**config.mk**
```make
export PLATFORM = ihp-sg13g2
export DESIGN_NAME = wavelet_envelope_scanner
export DESIGN_NICKNAME = d
export VERILOG_FILES = /design/src/rtl/wavelet_envelope_scanner.sv
export SDC_FILE = /design/constraint.sdc
export NUM_CORES = 1
export LEC_CHECK = 0
export ABC_AREA = 1
export BUFFER_PORTS_ARGS = -buffer_cell sg13g2_buf_2
export CAP_MARGIN = 10
export CORE_MARGIN = 17
export CORE_UTILIZATION = 50
export CTS_CLUSTER_DIAMETER = 60
export DETAILED_ROUTE_END_ITERATION = 12
export PLACE_DENSITY_LB_ADDON = 0.2
export SETUP_SLACK_MARGIN = 0.4
export SYNTH_ARGS = -nofsm -noshare
export SYNTH_HDL_FRONTEND = slang
export SYNTH_SLANG_ARGS = --single-unit
```
**constraint.sdc**
```tcl
create_clock -name clk -period 4.2 [get_ports clk]
set_input_delay 0.63 -clock clk [delete_from_list [all_inputs] [get_ports clk]]
set_output_delay 0.63 -clock clk [all_outputs]
set_load 0.05 [all_outputs]
```
**src/rtl/wavelet_envelope_scanner.sv**
```systemverilog
// Per-band peak-hold/decay envelope scanner behind the wavelet FIR bank.
// One shared abs/decay datapath walks the bands, then streams the envelopes out.
module wavelet_envelope_scanner #(
  parameter  int NUM_FILTERS = 8,
  parameter  int OUT_BITS    = 16,
  parameter  int DECAY_SHIFT = 4,
  parameter  int THRESHOLD   = 1024,
  localparam int IDX_W       = $clog2(NUM_FILTERS),
  localparam int ENV_BITS    = OUT_BITS - 1
) (
  input  logic                            clk,
  input  logic                            reset,
  input  logic [NUM_FILTERS*OUT_BITS-1:0] i_filter_out,
  input  logic                            i_sample_strobe,
  output logic                            o_valid,
  input  logic                            i_ready,
  output logic [IDX_W-1:0]                o_index,
  output logic [ENV_BITS-1:0]             o_env,
  output logic                            o_frame_done,
  output logic                            o_overrun,
  output logic                            o_busy,
  output logic                            o_LED
);

  typedef enum logic [1:0] {
    S_IDLE,
    S_UPDATE,
    S_EMIT
  } state_t;

  localparam logic [IDX_W-1:0]    LAST    = IDX_W'(NUM_FILTERS - 1);
  localparam logic [ENV_BITS-1:0] ENV_MAX = {ENV_BITS{1'b1}};
  localparam logic [ENV_BITS-1:0] THR     = ENV_BITS'(THRESHOLD);

  state_t r_state;
  state_t w_next;

  logic [IDX_W-1:0]           r_k;
  logic signed [OUT_BITS-1:0] r_snap [NUM_FILTERS];
  logic [ENV_BITS-1:0]        r_env  [NUM_FILTERS];

  logic                r_valid;
  logic [IDX_W-1:0]    r_index;
  logic [ENV_BITS-1:0] r_env_o;
  logic                r_fdone;
  logic                r_ovr;
  logic                r_led;

  logic signed [OUT_BITS-1:0] w_s;
  logic [OUT_BITS-1:0]        w_mag;
  logic [ENV_BITS-1:0]        w_abs;
  logic [ENV_BITS-1:0]        w_cur;
  logic [ENV_BITS-1:0]        w_d;
  logic [ENV_BITS-1:0]        w_dec;
  logic [ENV_BITS-1:0]        w_new;
  logic                       w_led;

  assign w_s = r_snap[r_k];

  // Shared abs/decay datapath for band r_k
  always_comb begin
    w_cur = r_env[r_k];
    w_mag = w_s[OUT_BITS-1] ? -w_s : w_s;
    if (w_mag[OUT_BITS-1]) begin
      w_abs = ENV_MAX;
    end else begin
      w_abs = w_mag[ENV_BITS-1:0];
    end
    w_d = w_cur >> DECAY_SHIFT;
    if (w_d == '0 && w_cur != '0) begin
      w_d = ENV_BITS'(1);
    end
    w_dec = w_cur - w_d;
    w_new = (w_abs > w_dec) ? w_abs : w_dec;
  end

  // Threshold over all bands, substituting the value being written now
  always_comb begin
    w_led = 1'b0;
    for (int j = 0; j < NUM_FILTERS; j++) begin
      if (IDX_W'(j) == r_k) begin
        w_led = w_led | (w_new >= THR);
      end else begin
        w_led = w_led | (r_env[j] >= THR);
      end
    end
  end

  always_comb begin
    w_next = r_state;
    case (r_state)
      S_IDLE: begin
        if (i_sample_strobe) begin
          w_next = S_UPDATE;
        end
      end
      S_UPDATE: begin
        if (r_k == LAST) begin
          w_next = S_EMIT;
        end
      end
      S_EMIT: begin
        if (r_valid && i_ready && r_k == LAST) begin
          w_next = S_IDLE;
        end
      end
      default: w_next = S_IDLE;
    endcase
  end

  always_ff @(posedge clk) begin
    if (reset) begin
      r_state <= S_IDLE;
    end else begin
      r_state <= w_next;
    end
  end

  always_ff @(posedge clk) begin
    if (reset) begin
      r_k     <= '0;
      r_valid <= 1'b0;
      r_index <= '0;
      r_env_o <= '0;
      r_fdone <= 1'b0;
      r_ovr   <= 1'b0;
      r_led   <= 1'b0;
      for (int k = 0; k < NUM_FILTERS; k++) begin
        r_snap[k] <= '0;
        r_env[k]  <= '0;
      end
    end else begin
      r_fdone <= 1'b0;
      if (i_sample_strobe && r_state != S_IDLE) begin
        r_ovr <= 1'b1;
      end
      case (r_state)
        S_IDLE: begin
          if (i_sample_strobe) begin
            for (int k = 0; k < NUM_FILTERS; k++) begin
              r_snap[k] <= i_filter_out[k*OUT_BITS +: OUT_BITS];
            end
            r_k <= '0;
          end
        end
        S_UPDATE: begin
          r_env[r_k] <= w_new;
          if (r_k == LAST) begin
            r_led <= w_led;
            r_k   <= '0;
          end else begin
            r_k <= r_k + 1'b1;
          end
        end
        S_EMIT: begin
          if (!r_valid) begin
            r_valid <= 1'b1;
            r_index <= r_k;
            r_env_o <= r_env[r_k];
          end else if (i_ready) begin
            if (r_k == LAST) begin
              r_valid <= 1'b0;
              r_fdone <= 1'b1;
              r_k     <= '0;
            end else begin
              r_k     <= r_k + 1'b1;
              r_index <= r_k + 1'b1;
              r_env_o <= r_env[r_k+1'b1];
            end
          end
        end
        default: ;
      endcase
    end
  end

  assign o_valid      = r_valid;
  assign o_index      = r_index;
  assign o_env        = r_env_o;
  assign o_frame_done = r_fdone;
  assign o_overrun    = r_ovr;
  assign o_LED        = r_led;
  assign o_busy       = (r_state != S_IDLE);

endmodule

```
==> flow_summary_export.csv <==
group,metric,value,unit
logic_synthesis,yosysTopAreaCell,"dfrbpq_1",
status,status,"complete, no violations",
run,drv_cap,0,
floorplanning,fp.dieW,276.6,um
routing,drc,0,
sta,finalSetupTns,0,ns
sta,relSlewSlack,0.7628,
logic_synthesis,synth_top_cell_area_share,0.4628,
setup_path,path_class,"reg -> reg",
placement,post-place-ws,0.07682,ns
global_route,grt_max_degree,9,
setup_path,crit_path_frequent_cell,"nand2_2",
pwr,p_total,9.853,mW
routing,wl,72680,um
clocking,htree_num_levels,3,
global_route,grt_overflow,0,
setup_path,critPathMaxFanout,8,
sta,max_freq,278.5,MHz
pwr,power.leakage,1577,nW
floorplanning,nWellTaps,0,
logic_synthesis,synth_cell_type_count,34,
layout,drive_above_1_share,0.1348,
logic_synthesis,synth_area_per_cell,13.97,sq um
placement,placedCellCount,2577,
sta,report.final.slew_viol_count,0,
floorplanning,die_height,276.6,um
layout,nNetsFinal,2797,
routing,topRoutingLayerUsed,"Metal5",
logic_synthesis,ys.flop_type,"dfrbpq_1",
layout,syn_to_final_growth,19.58,%
placement,dpl.hpwl,57520,um
routing,wl_metal3,30780,um
clocking,cts_tree,"done",
logic_synthesis,ys_warn_count,1,
global_route,grt_util_all_layers,0.1216,
setup_path,r2r_slack,0.61,ns
setup_path,cpMaxStageDelayCell,"dfrbpq_2",
clocking,numCtsBuffers,48,
setup_path,worst_setup_path_end_kind,"flip-flop",
placement,place_congestion,0.5461,
clocking,worstSkewPairLatency,0.31,ns
setup_path,cp-start-kind,"flip-flop",
sta,drv_fanout,0,
clocking,cts_sinks,278,
layout,layout.cells.non_filler,2679,
setup_path,worst_ep_arrival_time,3.76,ns
setup_path,r2r_cells,39,
clocking,cts.clk_slew.worst_paths,0.03,ns
sta,max_slew.worst_pin.slew,0.5947,ns
sta,hold_violations,0,
setup_path,worstReg2RegEnd,"r_env[1][12]",
floorplanning,die_area,0.07651,sq mm
logic_synthesis,ys_seq_area_frac,0.4628,
pwr,peakVddDrop,0.008483,V
logic_synthesis,synth_area,0.02943,sq mm
global_route,antenna_found_initial,0,
routing,vias,15800,
sta,finalCritPeriodShare,0.8549,
clocking,cts_buffer_depth,3,
sta,layout_setup_ws,0.6095,ns
floorplanning,initial_core_util,0.5108,
routing,via_per_inst,5.898,
routing,metal2_length,35860,um
pwr,p_per_area,280.0,mW/mm^2
floorplanning,core_area,0.05761,sq mm
logic_synthesis,ys_ff_latch,278,
setup_path,cp_slowest_stage_delay,0.24,ns
setup_path,required,4.37,ns
routing,ant_nets,0,
setup_path,endpoint,"r_env[1][12]",
global_route,grt_pass1_wl,107700,um
routing,metal4_length,5970,um
logic_synthesis,yosys-top-cells-count,"nand2_1, o21ai_1, dfrbpq_1, inv_1, a21oi_1",
logic_synthesis,synth.most_common_cell,"nand2_1",
routing,dr.pass1.iters,4,
sta,clock_skew,0.01499,ns
logic_synthesis,netlist_instances,2107,
sta,setup_viol,0,
sta,period_needed,3.591,ns
hold_path,min_path_type,"reg -> reg",
sta,rsz0062_at_grt,"true",
floorplanning,ios,155,
routing,wl_per_cell,27.13,um
clocking,cts-root-buf,"buf_8",
placement,port_buffers,154,
logic_synthesis,yosys-top-cells-area,"dfrbpq_1, nand2_1, o21ai_1",
routing,first_iter_violations,1064,
floorplanning,placementRows,63,
global_route,grt_pass1_vias,15320,
layout,diodes,0,
-- layer usage --
layer   global-route usage  vias to the layer above
Metal1                   -                     7895
Metal2              0.3065                     7091
Metal3              0.1842                      799
Metal4            0.009387                       16
Metal5                   0                        -
-- critical path: cells and delay by family (launching register included) --
family,cells,cell delay [ns]
AOI/OAI and AO/OA,3,0.32
and+or+nand+nor,29,1.95
DFF,1,0.24
xor gates and xnor gates,1,0.17
buffers and inverters,6,0.77
-- cell usage in the layout, fill, tap and decap left out, types with 7 or more instances in the layout --
cell type,netlist,final
nand2_1,479,459
a22oi_1,74,74
buf_1,84,169
buf_4,19,10
and2_1,10,10
nor2_1,78,74
xor2_1,15,15
buf_16,10,42
inv_1,262,268
dfrbpq_1,278,276
xnor2_1,12,12
a21oi_1,133,131
nand2b_1,57,57
nor2_2,14,18
nand3_1,106,106
nand2_2,31,51
buf_2,13,187
tiehi,1,278
buf_8,24,26
nor3_1,16,15
o21ai_1,342,342
nor2b_1,9,8
nor4_1,7,7
-- stage by stage --
stage	utilization	instance area, sq um	hold slack, ns
detailed placement	0.5595	32230	0.2807
global route	0.6109	35190	0.3079
global placement	0.5595	32230	0.2734
finish	0.6109	35190	0.2902
floorplan	-	31440	0.2757
CTS	0.6005	34590	0.2876
-- final cells by class --
type	instances	area, sq um
fill	3152	22420
sequential	278	13620
multi-input combinational	1410	12390
timing repair buffer	381	3422
clock buffer	53	2165
tie	278	2018
inverter	268	1508
clock inverter	11	72.58
-- registers in the layout, summed over array words and instances, names as in the netlist, named ones only --
signal        cells
o_LED             1
o_env            15
o_frame_done      1
o_index           3
o_overrun         1
o_valid           1
r_env           120
r_k               3
r_snap          128
r_state           2
-- power by group --
| part | switching, mW | internal [mW] |
|---|---|---|
| Combinational | 2.24 | 1.27 |
| Sequential | 0.0676 | 3.79 |
| Clock | 0.835 | 1.65 |
-- cells by family after synthesis --
kind of cell / count (synthesis) / synth area share
simple gates: 822 / 0.2244
compound gates: 561 / 0.1794
buf+inv: 418 / 0.1199
flops: 278 / 0.4628
xor+xnor: 27 / 0.01332
other cells: 1 / 0.0002466
-- what timing repair did --
item,in CTS,in global routing
gates resized for setup,12,77
hold buffers,0,0
gates cloned,0,0
setup endpoints to repair,113,113
setup buffers,6,32
pin swaps,5,23
-- how the worst min path moves through the flow --
| stage | start | end | slack [ns] | depth (start not counted) |
|---|---|---|---|---|
| global route | r_snap[2][13] | r_snap[2][13] | 0.31 | 2 |
| floorplan | r_env[0][1] | r_env[0][1] | 0.28 | 2 |
| finish | o_overrun | o_overrun | 0.29 | 2 |
| CTS | o_overrun | o_overrun | 0.29 | 2 |
| detailed placement | o_overrun | o_overrun | 0.28 | 2 |
| global placement | o_overrun | o_overrun | 0.27 | 2 |
No activity file was read; power rests on OpenSTA's default activity.
